==> src/rtl/flow_source_pkg.sv <==
// Shared definitions for the flow-control transmit path.
// State codes are visible on the estado debug port.
package flow_source_pkg;

    typedef enum logic [1:0] {
        S_INIT  = 2'b00,
        S_SEND  = 2'b01,
        S_PAUSE = 2'b10,
        S_ERROR = 2'b11
    } state_e;

endpackage

==> src/rtl/sat_counter.sv <==
// Saturating up-counter with synchronous clear.
// Holds at all-ones instead of wrapping.
module sat_counter #(
    parameter int W = 16
) (
    input  logic         clk,
    input  logic         clear_i,
    input  logic         inc_i,
    output logic [W-1:0] count_o
);

    logic [W-1:0] cnt_q;
    logic [W-1:0] cnt_d;

    always_comb begin
        cnt_d = cnt_q;
        if (clear_i) begin
            cnt_d = '0;
        end else if (inc_i && (cnt_q != {W{1'b1}})) begin
            cnt_d = cnt_q + 1'b1;
        end
    end

    always_ff @(posedge clk) begin
        cnt_q <= cnt_d;
    end

    assign count_o = cnt_q;

endmodule

==> src/rtl/flow_source.sv <==
// Transmit side of the flow-control loop: upstream stream -> FIFO write port.
// A word taken in the cycle before a stop is still pushed; FIFO margin absorbs it.
module flow_source
    import flow_source_pkg::*;
#(
    parameter int DATA_W = 8,
    parameter int CNT_W  = 16
) (
    input  logic              clk,
    input  logic              reset,
    input  logic              iniciar,
    input  logic              valid_in,
    input  logic [DATA_W-1:0] data_in,
    output logic              ready_out,
    input  logic              pausa,
    input  logic              continuar,
    input  logic              error_full,
    input  logic              idle,
    output logic              push,
    output logic [DATA_W-1:0] data_out,
    output logic [CNT_W-1:0]  words_sent,
    output logic              overflow_seen,
    output logic [1:0]        estado
);

    state_e            state_q;
    state_e            state_d;
    logic              push_q;
    logic [DATA_W-1:0] data_q;
    logic              ovf_q;

    always_ff @(posedge clk) begin
        if (reset) begin
            state_q <= S_INIT;
        end else begin
            state_q <= state_d;
        end
    end

    always_comb begin
        state_d = state_q;
        unique case (state_q)
            S_INIT: begin
                if (iniciar) state_d = S_SEND;
            end
            S_SEND: begin
                if (error_full)  state_d = S_ERROR;
                else if (pausa)  state_d = S_PAUSE;
            end
            S_PAUSE: begin
                if (error_full)                state_d = S_ERROR;
                else if (pausa)                state_d = S_PAUSE;
                else if (continuar || idle)    state_d = S_SEND;
            end
            S_ERROR: begin
                if (idle && !error_full) state_d = S_SEND;
            end
            default: state_d = S_INIT;
        endcase
    end

    // Only S_SEND accepts, and never in the cycle a stop request arrives.
    always_comb begin
        ready_out = 1'b0;
        if (state_q == S_SEND) begin
            ready_out = !error_full && !pausa;
        end
    end

    always_ff @(posedge clk) begin
        if (reset) begin
            push_q <= 1'b0;
            data_q <= '0;
            ovf_q  <= 1'b0;
        end else begin
            push_q <= valid_in && ready_out;
            if (valid_in && ready_out) begin
                data_q <= data_in;
            end
            if (state_d == S_ERROR) begin
                ovf_q <= 1'b1;
            end
        end
    end

    sat_counter #(
        .W(CNT_W)
    ) u_words (
        .clk     (clk),
        .clear_i (reset),
        .inc_i   (push_q),
        .count_o (words_sent)
    );

    assign push          = push_q;
    assign data_out      = data_q;
    assign overflow_seen = ovf_q;
    assign estado        = state_q;

endmodule

==> config.mk <==
export PLATFORM = ihp-sg13g2
export DESIGN_NAME = flow_source
export DESIGN_NICKNAME = d
export VERILOG_FILES = /design/src/rtl/flow_source_pkg.sv /design/src/rtl/sat_counter.sv /design/src/rtl/flow_source.sv
export SDC_FILE = /design/constraint.sdc
export NUM_CORES = 1
export LEC_CHECK = 0
export ABC_CLOCK_PERIOD_IN_PS = 1600
export BUFFER_PORTS_ARGS = -buffer_cell sg13g2_buf_2
export CAP_MARGIN = 20
export CORE_MARGIN = 18
export CORE_UTILIZATION = 48
export CTS_CLUSTER_SIZE = 4
export DETAILED_ROUTE_END_ITERATION = 7
export PLACE_DENSITY = 0.87
export SYNTH_ARGS = -nofsm -noshare
export SYNTH_HDL_FRONTEND = slang
export SYNTH_SLANG_ARGS = --single-unit
==> constraint.sdc <==
create_clock -name clk -period 1.6 [get_ports clk]
set_clock_uncertainty 0.1 [all_clocks]
set_input_delay 0.24 -clock clk [delete_from_list [all_inputs] [get_ports clk]]
set_output_delay 0.24 -clock clk [all_outputs]
set_load 0.01 [all_outputs]
# [Word-level counts from Yosys, hierarchy flattened]
# Cells that the tools add are included.
[totals] regBits=28 input_bits=16 output_inout_bits=29 elab_cells=28
[op_classes] n_addsub=1 eq_ne=5 mux=9 reduce_logical=8
[ops] op="$add 16x1->16 const B" n=1
[ops] op="$ne 16x16->1 const B" n=1
[ops] op="$mux 2" n=7
[ops] op="$pmux 2 s4" n=1
[ops] op="$eq 2x2->1 const B" n=3
[ops] op="$logic_and 1x1->1" n=4
[ops] op="$eq 2x1->1 const B" n=1
[ops] op="$logic_not 1->1" n=2
[ops] op="$logic_not 2->1" n=1
[ops] op="$logic_or 1x1->1" n=1
[ops] op="$mux 1" n=1

# [Logic depth before layout (Yosys ltp)]
# Gate-level depths: netlist (run 1).
[logic_depth] word_depth=6 ltp_mapped=7 depth_no_buf=5

# [Hierarchy]
# Synthesis (run 1) repeated with hierarchy kept, for this count alone.
[unflattened] hier_cells=148 area_unflattened_um2=2603.6
[by_module_without_submodules] module="sat_counter" n_inst=1 cells_each=96 area_per_inst_um2=1571.3 seq_area_each_um2=783.8
[by_module_without_submodules] module="flow_source" n_inst=1 cells_each=52 area_per_inst_um2=1032.4 seq_area_each_um2=587.9

# [Worst setup path before layout (run 1)]
# No wires, ideal clock.
[synth_timing] path_type="register -> register" start="reg u_words.cnt_q[0] (netlist: u_words.count_o[0])" end="reg u_words.cnt_q[10] (netlist: u_words.count_o[10])" setup_ps=124 arrival_time_ps=956 t_required_ps=1376 setup_slack_ps=421 stages_incl_launch_ff=8 n_path_buf=2 synth_period_minus_slack_ps=1179 path_cell_list="dfrbpq_1 > and3_1 > buf_2 > nand3_1 > buf_2 > nor4_1 > xnor2_1 > nor2_1"
[synth_between] elab_chain_len=2 elab_cells_between_ends=3 classes_between="1 x add/sub; 1 x eq/ne; 1 x reduce/logical"
[synth_rtl] item="from (decl)" line="sat_counter.sv:12" source="logic [W-1:0] cnt_q;"
[synth_rtl] item="from (signal assigned)" line="sat_counter.sv:25" source="cnt_q <= cnt_d;"
[synth_rtl] item="parallel branches: the longest is 2 deep, another holds $add 16x1->16"
# Parallel ways; which one is timed is not known.
# A chain may end at the register's enable or synchronous reset.

# [Worst setup path in the final report (run 1)]
[layout_timing] start="reg push_q (netlist: push)" end="reg u_words.cnt_q[10] (netlist: u_words.count_o[10])"
[layout_between] elab_chain_len=1
[layout_rtl] item="from (decl)" line="flow_source.sv:28" source="logic push_q;"
[layout_rtl] item="from (signal assigned)" line="flow_source.sv:76" source="push_q <= valid_in && ready_out;"
[layout_rtl] item="$logic_and 1x1->1" line="sat_counter.sv:19" source="end else if (inc_i && (cnt_q != {W{1'b1}})) begin"
# Every way passes these cells.

==> impl_table.tex, run 1 <==
\begin{tabular}{lr}
\hline
Metric & Value \\
\hline
\multicolumn{2}{l}{\textbf{Placed design}} \\
Detail Placement HPWL & 3830 µm \\
Pre-CTS setup slack & 0.261 ns \\
Input/output buffers & 44 \\
Standard cell area after detailed placement & 3050 µm² \\
GP Congestion & 0.489 \\
Cell count after placement & 220 \\
\multicolumn{2}{l}{\textbf{Synth}} \\
Post-synth top area share & 0.558 \\
Dominant cell type by area after synthesis & sg13g2\_dfrbpq\_1 \\
Mapped cell area & 2460 µm² \\
Synthesis-stage register bit count & 28 \\
Most used standard cells in the synthesized netlist & sg13g2\_dfrbpq\_1 (28), sg13g2\_nand2\_1 (22), sg13g2\_a21oi\_1 (20) \\
Leading post-synthesis cells by cell area & sg13g2\_dfrbpq\_1 (56\%), sg13g2\_a21oi\_1 (7.4\%), sg13g2\_nand2\_1 (6.5\%), sg13g2\_nor2\_1 (4.1\%), sg13g2\_nor3\_1 (3.3\%) \\
Number of warnings reported in the yosys synthesis log & 1 \\
Share of the yosys chip area belonging to registers & 0.558 \\
Mapped Avg Cell Area & 16.5 µm² \\
Cells after Synth & 149 \\
Most instantiated library cell after synthesis & sg13g2\_dfrbpq\_1 \\
Primary FF master, synth & sg13g2\_dfrbpq\_1 \\
Yosys cell types & 23 \\
\multicolumn{2}{l}{\textbf{Floorplan}} \\
Tap cells & 0 \\
Die extent in y & 108 µm \\
Horizontal die dimension & 108 µm \\
Count of standard-cell rows & 18 \\
Initial standard-cell utilization of the core & 0.508 \\
Full die area & 11600 µm² \\
I/O pin total & 45 \\
Core area & 4830 µm² \\
\multicolumn{2}{l}{\textbf{GRT}} \\
Via count of the first global-routing pass & 1151 \\
Overflow left after global routing & 0 \\
Largest net degree at the start of global routing & 9 \\
Antenna violations before repair & 0 \\
Global-route wire length before repair & 6980 µm \\
Total global-route track usage & 0.0559 \\
\multicolumn{2}{l}{\textbf{Worst setup path}} \\
Critical path arrival & 1.35 ns \\
Required time of the critical path & 1.58 ns \\
Kind of end point of the critical path & flip-flop \\
Startpoint type of the worst setup path & flip-flop \\
Critical path class & reg2reg \\
R2R cell count & 5 \\
Crit path max fanout & 7 \\
\multicolumn{2}{l}{\textbf{Clock network}} \\
Clk pin slew, worst setup/hold paths & 0.05 ns \\
CTS H-Tree Depth & 2 \\
Root cell of the clock tree & sg13g2\_buf\_4 \\
CTS tree & built \\
Post-cts sizing count & 0 \\
Clock latency reported for the late side of the worst-skew pair & 0.19 ns \\
Maximum clock insertion buffer count & 2 \\
Number of CTS-inserted buffers & 5 \\
Count of hold-fix buffers inserted at cts & 0 \\
Number of setup buffers added after CTS & 0 \\
Clk sinks & 28 \\
\multicolumn{2}{l}{\textbf{Timing}} \\
Number of max-slew violations in the final report & 0 \\
Worst slew margin relative to its limit & 0.886 \\
RSZ-0062 raised after global routing & false \\
Final Hold Violating Endpoints & 0 \\
Max-fanout violation count & 0 \\
Total Neg Setup Slack & 0 ns \\
Transition time at the pin with the least slew margin & 0.286 ns \\
Final min period & 1.37 ns \\
Share of the clock period used by the worst path after layout & 0.855 \\
Maximum clock rate & 0.731 GHz \\
Count of final setup violators & 0 \\
Worst Slack Setup Final & 0.233 ns \\
Tightest hold margin & 0.119 ns \\
\multicolumn{2}{l}{\textbf{Power and ir drop}} \\
Cell leakage power & 117 nW \\
Worst voltage drop across the vdd grid & 2.34 mV \\
Power density over cell area & 408 nW/µm² \\
Overall power after layout & 1.27 mW \\
\multicolumn{2}{l}{\textbf{Layout}} \\
Non-filler instance count after layout & 225 \\
Area growth syn-to-layout & 27.0\% \\
Inserted Diodes & 0 \\
Layout Nets & 243 \\
Share of cells above drive strength 1 & 0.236 \\
Final core utilization & 0.646 \\
Layout Cell Area excl Fill & 3120 µm² \\
\multicolumn{2}{l}{\textbf{Detailed routing}} \\
Average wire per standard cell & 20.2 µm \\
Routed Metal4 length & 43 µm \\
Router iterations before antenna repair & 4 \\
Detail-routed via count per cell & 5.24 \\
Remaining number of nets flagged by the antenna check after routing & 0 \\
Routed wire length on Metal3 & 1880 µm \\
Detailed Route Iter0 Violations & 49 \\
Routed Metal2 length & 2620 µm \\
Detailed-route DRC error count & 0 \\
Via count & 1178 \\
Overall routed net length & 4550 µm \\
\multicolumn{2}{l}{\textbf{Min path}} \\
Depth of the worst hold-timing path & 3 \\
HP Class & in2reg \\
\multicolumn{2}{l}{\textbf{Status}} \\
Status & completed \\
\multicolumn{2}{l}{\textbf{Job}} \\
Number of max-cap violations & 0 \\
\hline
\end{tabular}
cell type report:
class / count / area [µm²]
fill: 271 / 1710
tie: 28 / 203
inverter: 9 / 49.0
multi-input combinational: 106 / 989
timing repair buffer: 49 / 435
sequential: 28 / 1370
clock buffer: 5 / 72.6
flip-flops by register name, indices dropped and copies added (netlist names):
signal,count
data_out,8
overflow_seen,1
push,1
estado,2
u_words.count_o,16
power breakdown:
part	switching (mW)	internal (mW)	total [mW]
registers	0.00634	0.958	0.964
clock network	0.130	0.115	0.246
logic	0.0367	0.0276	0.0644
worst paths after layout:
path,start,endpoint,slack (ns)
setup / recovery,push,u_words.count_o[10],0.23
setup reg to reg,push,u_words.count_o[10],0.23
hold reg to reg,overflow_seen,overflow_seen,0.20
hold / removal,data_in[2],data_out[2],0.12
cells in the final DEF, fill, tap and decap left out, types with 5 or more instances in the layout:
| cell | Yosys | final |
|---|---|---|
| sg13g2_nor2b_1 | 6 | 6 |
| sg13g2_nor3_1 | 9 | 9 |
| sg13g2_buf_4 | 0 | 5 |
| sg13g2_o21ai_1 | 6 | 6 |
| sg13g2_buf_1 | 3 | 5 |
| sg13g2_nand2_1 | 22 | 22 |
| sg13g2_buf_2 | 2 | 44 |
| sg13g2_a21oi_1 | 20 | 20 |
| sg13g2_and2_1 | 6 | 6 |
| sg13g2_inv_1 | 9 | 9 |
| sg13g2_dfrbpq_1 | 28 | 28 |
| sg13g2_tiehi | 1 | 28 |
| sg13g2_nor2_1 | 14 | 14 |
| sg13g2_xnor2_1 | 5 | 5 |
critical path, stage by stage, from the launching register on:
cell and delay [ns]:
sg13g2_dfrbpq_1 0.23, sg13g2_and3_1 0.23, sg13g2_nand3_1 0.30, sg13g2_nor4_1 0.23, sg13g2_xnor2_1 0.13, sg13g2_nor2_1 0.04
metal layers:
layer | up-vias | track usage | share of wire
Metal5 | - | 0 | 0
Metal4 | 0 | 0 | 0.0095
Metal3 | 15 | 0.0808 | 0.41
Metal2 | 509 | 0.152 | 0.58
Metal1 | 654 | - | -
cell families (layout without fill, tap and decap cells):
kind of cell | count (synthesis) | count (layout) | synth area share
XOR/XNOR | 5 | 5 | 0.0295
buffers and inverters | 14 | 63 | 0.0362
AO/OA/AOI/OAI | 29 | 29 | 0.112
other | 1 | 28 | 0.00295
AND/OR/NAND/NOR | 72 | 72 | 0.261
flip-flops | 28 | 28 | 0.558
Note: power is estimated with default switching activity, not from simulation.
==> inputs of run 2 (changes only) <==
==> constraint.sdc (replaced) <==
create_clock -name clk -period 1.6 [get_ports clk]
set_clock_uncertainty 0.1 [all_clocks]
set_input_delay 0.16 -clock clk [delete_from_list [all_inputs] [get_ports clk]]
set_output_delay 0.16 -clock clk [all_outputs]
set_load 0.01 [all_outputs]
==> run 2 against run 1 <==
  * Sequential power is essentially flat
  * Die area is the same
  * Maximum frequency grew 0.53%
  * Flip-flop and latch count is the same
  * Largest cell class unchanged
  * Largest power group unchanged
==> impl_table.tex, run 2 (synthesis results as in run 1) <==
\begin{tabular}{lr}
\hline
Metric & Value \\
\hline
\multicolumn{2}{l}{\textbf{Status}} \\
Status & completed \\
\multicolumn{2}{l}{\textbf{Detailed routing}} \\
Detailed-route DRC error count & 0 \\
Overall routed net length & 4700 µm \\
Detailed Route Iter0 Violations & 63 \\
Via count & 1183 \\
Remaining number of nets flagged by the antenna check after routing & 0 \\
Average wire per standard cell & 20.9 µm \\
Detail-routed via count per cell & 5.26 \\
Router iterations before antenna repair & 4 \\
\multicolumn{2}{l}{\textbf{Layout}} \\
Max FFs per register & 16 \\
Most frequent standard cell in the layout excluding fill and tap cells & sg13g2\_buf\_2 \\
Non-filler instance count after layout & 225 \\
Area growth syn-to-layout & 27.0\% \\
Layout Nets & 243 \\
Layout Cell Area excl Fill & 3120 µm² \\
Share of cells above drive strength 1 & 0.236 \\
Inserted Diodes & 0 \\
Most frequent cells in the layout & sg13g2\_buf\_2 (44), sg13g2\_dfrbpq\_1 (28), sg13g2\_tiehi (28) \\
Fill cell instance count of the final layout & 266 \\
\multicolumn{2}{l}{\textbf{Worst setup path}} \\
Required time of the critical path & 1.58 ns \\
Buf+Inv Stages, Crit Path & 0 \\
Chain of cells forming the critical path & and3\_1 > nand3\_1 > nor4\_1 > xnor2\_1 > nor2\_1 \\
Kind of end point of the critical path & flip-flop \\
CP peak stage delay & 0.30 ns \\
Reg2reg start & u\_words.count\_o[0] \\
Startpoint type of the worst setup path & flip-flop \\
Slack of the worst reg-to-reg path & 0.24 ns \\
Crit path max fanout & 7 \\
Largest delay share family, worst path & simple AND/OR/NAND/NOR gates \\
Critical path class & reg2reg \\
Slowest cell on the critical path & sg13g2\_nand3\_1 \\
R2R cell count & 5 \\
Launch point of the critical path & u\_words.count\_o[0] \\
Critical path arrival & 1.34 ns \\
Logic depth of the worst path, buffers included & 5 \\
\multicolumn{2}{l}{\textbf{GRT}} \\
Global-route wire length before repair & 7490 µm \\
Overflow left after global routing & 0 \\
Largest net degree at the start of global routing & 9 \\
Total global-route track usage & 0.0594 \\
Via count of the first global-routing pass & 1248 \\
Antenna violations before repair & 0 \\
\multicolumn{2}{l}{\textbf{Clock network}} \\
Clk sinks & 28 \\
Maximum clock insertion buffer count & 2 \\
Number of setup buffers added after CTS & 0 \\
Clock latency reported for the late side of the worst-skew pair & 0.19 ns \\
Post-cts sizing count & 0 \\
Root cell of the clock tree & sg13g2\_buf\_4 \\
CTS H-Tree Depth & 2 \\
Number of CTS-inserted buffers & 5 \\
CTS tree & built \\
Clk pin slew, worst setup/hold paths & 0.05 ns \\
Count of hold-fix buffers inserted at cts & 0 \\
\multicolumn{2}{l}{\textbf{Power and ir drop}} \\
Overall power after layout & 1.28 mW \\
Power density over cell area & 409 nW/µm² \\
Cell leakage power & 117 nW \\
Worst voltage drop across the vdd grid & 5.92 mV \\
\multicolumn{2}{l}{\textbf{Floorplan}} \\
Count of standard-cell rows & 18 \\
Die extent in y & 108 µm \\
I/O pin total & 45 \\
Full die area & 11600 µm² \\
Horizontal die dimension & 108 µm \\
Tap cells & 0 \\
Core area & 4830 µm² \\
Initial standard-cell utilization of the core & 0.508 \\
\multicolumn{2}{l}{\textbf{Timing}} \\
Share of the clock period used by the worst path after layout & 0.850 \\
Transition time at the pin with the least slew margin & 0.297 ns \\
Maximum clock rate & 0.735 GHz \\
RSZ-0062 raised after global routing & false \\
Total Neg Setup Slack & 0 ns \\
Worst slew margin relative to its limit & 0.881 \\
Final min period & 1.36 ns \\
Final Hold Violating Endpoints & 0 \\
Tightest hold margin & 0.0396 ns \\
Max-fanout violation count & 0 \\
Count of final setup violators & 0 \\
Number of max-slew violations in the final report & 0 \\
\multicolumn{2}{l}{\textbf{Min path}} \\
HP Class & in2reg \\
Depth of the worst hold-timing path & 3 \\
Hold path start & data\_in[0] \\
\multicolumn{2}{l}{\textbf{Placed design}} \\
GP Congestion & 0.489 \\
Detail Placement HPWL & 3890 µm \\
Cell count after placement & 220 \\
Standard cell area after detailed placement & 3050 µm² \\
Input/output buffers & 44 \\
\multicolumn{2}{l}{\textbf{Job}} \\
Number of max-cap violations & 0 \\
\hline
\end{tabular}
## run 2: cell counts in the layout (fill, tap and decap cells not counted)
Identical to the previous run, type by type.
## run 2: worst paths after layout
kind / end
worst max register to register: u_words.count_o[10]
worst min register to register: data_out[3]
worst min-delay path: data_out[0]
worst max-delay path: u_words.count_o[10]
## run 2: power by group
part / internal [mW] / total [mW] / switching, mW
Clock: 0.115 / 0.247 / 0.132
Sequential: 0.958 / 0.965 / 0.00683
Combinational: 0.0276 / 0.0658 / 0.0381
Total: 1.10 / 1.28 / 0.177
## run 2: worst reg2reg max path: stages (launching register included)
cell and delay, ns:
sg13g2_dfrbpq_1 0.23, sg13g2_and3_1 0.21, sg13g2_nand3_1 0.30, sg13g2_nor4_1 0.23
sg13g2_xnor2_1 0.13, sg13g2_nor2_1 0.04
## run 2: cell type report
cell class              instances  area (µm²)  share of cell area
tie cells                      28         203              0.0651
inverters                       9        49.0              0.0157
multi-input cells             106         989               0.317
clock buffers                   5        72.6              0.0233
flip-flops and latches         28        1370               0.440
repair buffers                 49         435               0.140
## run 2: routing by layer
metal / up-vias / wire, µm / track usage
Metal2: 506 / 2660 / 0.161
Metal5: - / 0 / 0
Metal4: 0 / 134 / 0
Metal3: 30 / 1910 / 0.0860
Metal1: 647 / - / -
## run 2: stage by stage
stage / setup WS [ns] / util
CTS: 0.259 / 0.646
global route: 0.118 / 0.646
floorplan: 0.421 / -
finish: 0.240 / 0.646
detailed placement: 0.272 / 0.631
global placement: 0.302 / 0.631
==> inputs of run 3 (changes only) <==
Settings changed: CORE_UTILIZATION 48 to 47, PLACE_DENSITY 0.87 to 0.86.
==> run 3 against run 2 <==
  * Core utilization decreased by 0.86 points
  * First-iteration DRC count increased by 7.9%
  * Flip-flop and latch count stayed put
  * Cell area is the same
  * Critical endpoint unchanged
  * Largest cell class unchanged
==> impl_table.tex, run 3 (synthesis results as in run 1) <==
\begin{tabular}{lr}
\hline
Metric & Value \\
\hline
\multicolumn{2}{l}{\textbf{GRT}} \\
Total global-route track usage & 0.0565 \\
Largest net degree at the start of global routing & 9 \\
Global-route wire length before repair & 7420 µm \\
Antenna violations before repair & 0 \\
Via count of the first global-routing pass & 1206 \\
Overflow left after global routing & 0 \\
\multicolumn{2}{l}{\textbf{Timing}} \\
Worst Slack Setup Final & 0.242 ns \\
Total Neg Setup Slack & 0 ns \\
Transition time at the pin with the least slew margin & 0.284 ns \\
Final min period & 1.36 ns \\
Maximum clock rate & 0.736 GHz \\
RSZ-0062 raised after global routing & false \\
Share of the clock period used by the worst path after layout & 0.849 \\
Number of max-slew violations in the final report & 0 \\
Final Hold Violating Endpoints & 0 \\
Max-fanout violation count & 0 \\
Count of final setup violators & 0 \\
Worst slew margin relative to its limit & 0.887 \\
\multicolumn{2}{l}{\textbf{Clock network}} \\
Maximum clock insertion buffer count & 2 \\
Post-cts sizing count & 0 \\
CTS H-Tree Depth & 2 \\
Root cell of the clock tree & sg13g2\_buf\_4 \\
Clk sinks & 28 \\
Clock latency reported for the late side of the worst-skew pair & 0.20 ns \\
Count of hold-fix buffers inserted at cts & 0 \\
CTS tree & built \\
Clk pin slew, worst setup/hold paths & 0.05 ns \\
Number of CTS-inserted buffers & 5 \\
Number of setup buffers added after CTS & 0 \\
\multicolumn{2}{l}{\textbf{Placed design}} \\
GP Congestion & 0.509 \\
Input/output buffers & 44 \\
Pre-CTS setup slack & 0.256 ns \\
Detail Placement HPWL & 3710 µm \\
\multicolumn{2}{l}{\textbf{Layout}} \\
Area of combinational cells with multiple inputs & 989 µm² \\
Share of cells above drive strength 1 & 0.236 \\
Inserted Diodes & 0 \\
Most frequent cells in the layout & sg13g2\_buf\_2 (44), sg13g2\_dfrbpq\_1 (28), sg13g2\_tiehi (28) \\
Sequential Area & 1370 µm² \\
Fill cell instance count of the final layout & 264 \\
Most frequent standard cell in the layout excluding fill and tap cells & sg13g2\_buf\_2 \\
Max FFs per register & 16 \\
Layout Nets & 243 \\
Area growth syn-to-layout & 27.0\% \\
\multicolumn{2}{l}{\textbf{Worst setup path}} \\
Critical path class & reg2reg \\
Chain of cells forming the critical path & and3\_1 > nand3\_1 > nor4\_1 > xnor2\_1 > nor2\_1 \\
Critical path arrival & 1.35 ns \\
Kind of end point of the critical path & flip-flop \\
Required time of the critical path & 1.59 ns \\
Startpoint type of the worst setup path & flip-flop \\
Slack of the worst reg-to-reg path & 0.24 ns \\
Slowest cell on the critical path & sg13g2\_nand3\_1 \\
CP peak stage delay & 0.29 ns \\
Crit path max fanout & 7 \\
\multicolumn{2}{l}{\textbf{Power and ir drop}} \\
Power density over cell area & 411 nW/µm² \\
Cell leakage power & 124 nW \\
Worst voltage drop across the vdd grid & 3.81 mV \\
Overall power after layout & 1.28 mW \\
\multicolumn{2}{l}{\textbf{Detailed routing}} \\
Overall routed net length & 4530 µm \\
Detailed Route Iter0 Violations & 68 \\
Remaining number of nets flagged by the antenna check after routing & 0 \\
Router iterations before antenna repair & 3 \\
Average wire per standard cell & 20.1 µm \\
Detail-routed via count per cell & 5.16 \\
Detailed-route DRC error count & 0 \\
Via count & 1162 \\
\multicolumn{2}{l}{\textbf{Min path}} \\
HP Class & in2reg \\
\multicolumn{2}{l}{\textbf{Job}} \\
Number of max-cap violations & 0 \\
\multicolumn{2}{l}{\textbf{Floorplan}} \\
Die extent in y & 108 µm \\
I/O pin total & 45 \\
Tap cells & 0 \\
Horizontal die dimension & 108 µm \\
Core area & 4900 µm² \\
Initial standard-cell utilization of the core & 0.501 \\
Full die area & 11700 µm² \\
Count of standard-cell rows & 18 \\
\multicolumn{2}{l}{\textbf{Status}} \\
Status & completed \\
\hline
\end{tabular}
[run 3: cell counts in the layout (fill, tap and decap cells not counted)]
No cell type changed its count.
[run 3: final cells by class]
type / instances / share of cell area
flip-flops and latches: 28 / 0.440
multi-input cells: 106 / 0.317
repair buffers: 49 / 0.140
tie cells: 28 / 0.0651
clock buffers: 5 / 0.0233
inverters: 9 / 0.0157
[run 3: power breakdown]
part           internal (mW)  switching, mW  total (mW)
Sequential             0.957        0.00618       0.964
Combinational         0.0276         0.0366      0.0643
Clock                  0.116          0.138       0.254
Total                   1.10          0.181        1.28
[run 3: through the flow]
step           instance area (µm²)  utilization  hold slack [ns]  instances
2_1_floorplan                 2650            -            0.119        176
3_3_place_gp                  3050        0.622            0.173        220
3_5_place_dp                  3050        0.622            0.179        220
4_1_cts                       3120        0.637           0.0183        225
5_1_grt                       3120        0.637           0.0145        225
6_report                      3120        0.637           0.0222        225
[run 3: layer usage]
layer   up-vias  wire, µm  global-route usage
Metal1      650         -                   -
Metal2      508      2600               0.148
Metal3        4      1910              0.0862
Metal4        0        23                   0
Metal5        -         0                   0
[run 3: critical path: cells and delay by family (launching register included)]
kind | cells | cell delay (ns)
AND/OR/NAND/NOR | 4 | 0.79
XOR/XNOR | 1 | 0.13
flip-flops | 1 | 0.23
[run 3: worst paths after layout]
check | start | to | cells past startpoint
worst max-delay path | u_words.count_o[0] | u_words.count_o[10] | 5
worst min-delay path | reset | u_words.count_o[12] | 2
worst max register to register | u_words.count_o[0] | u_words.count_o[10] | 5
worst min register to register | overflow_seen | overflow_seen | 2
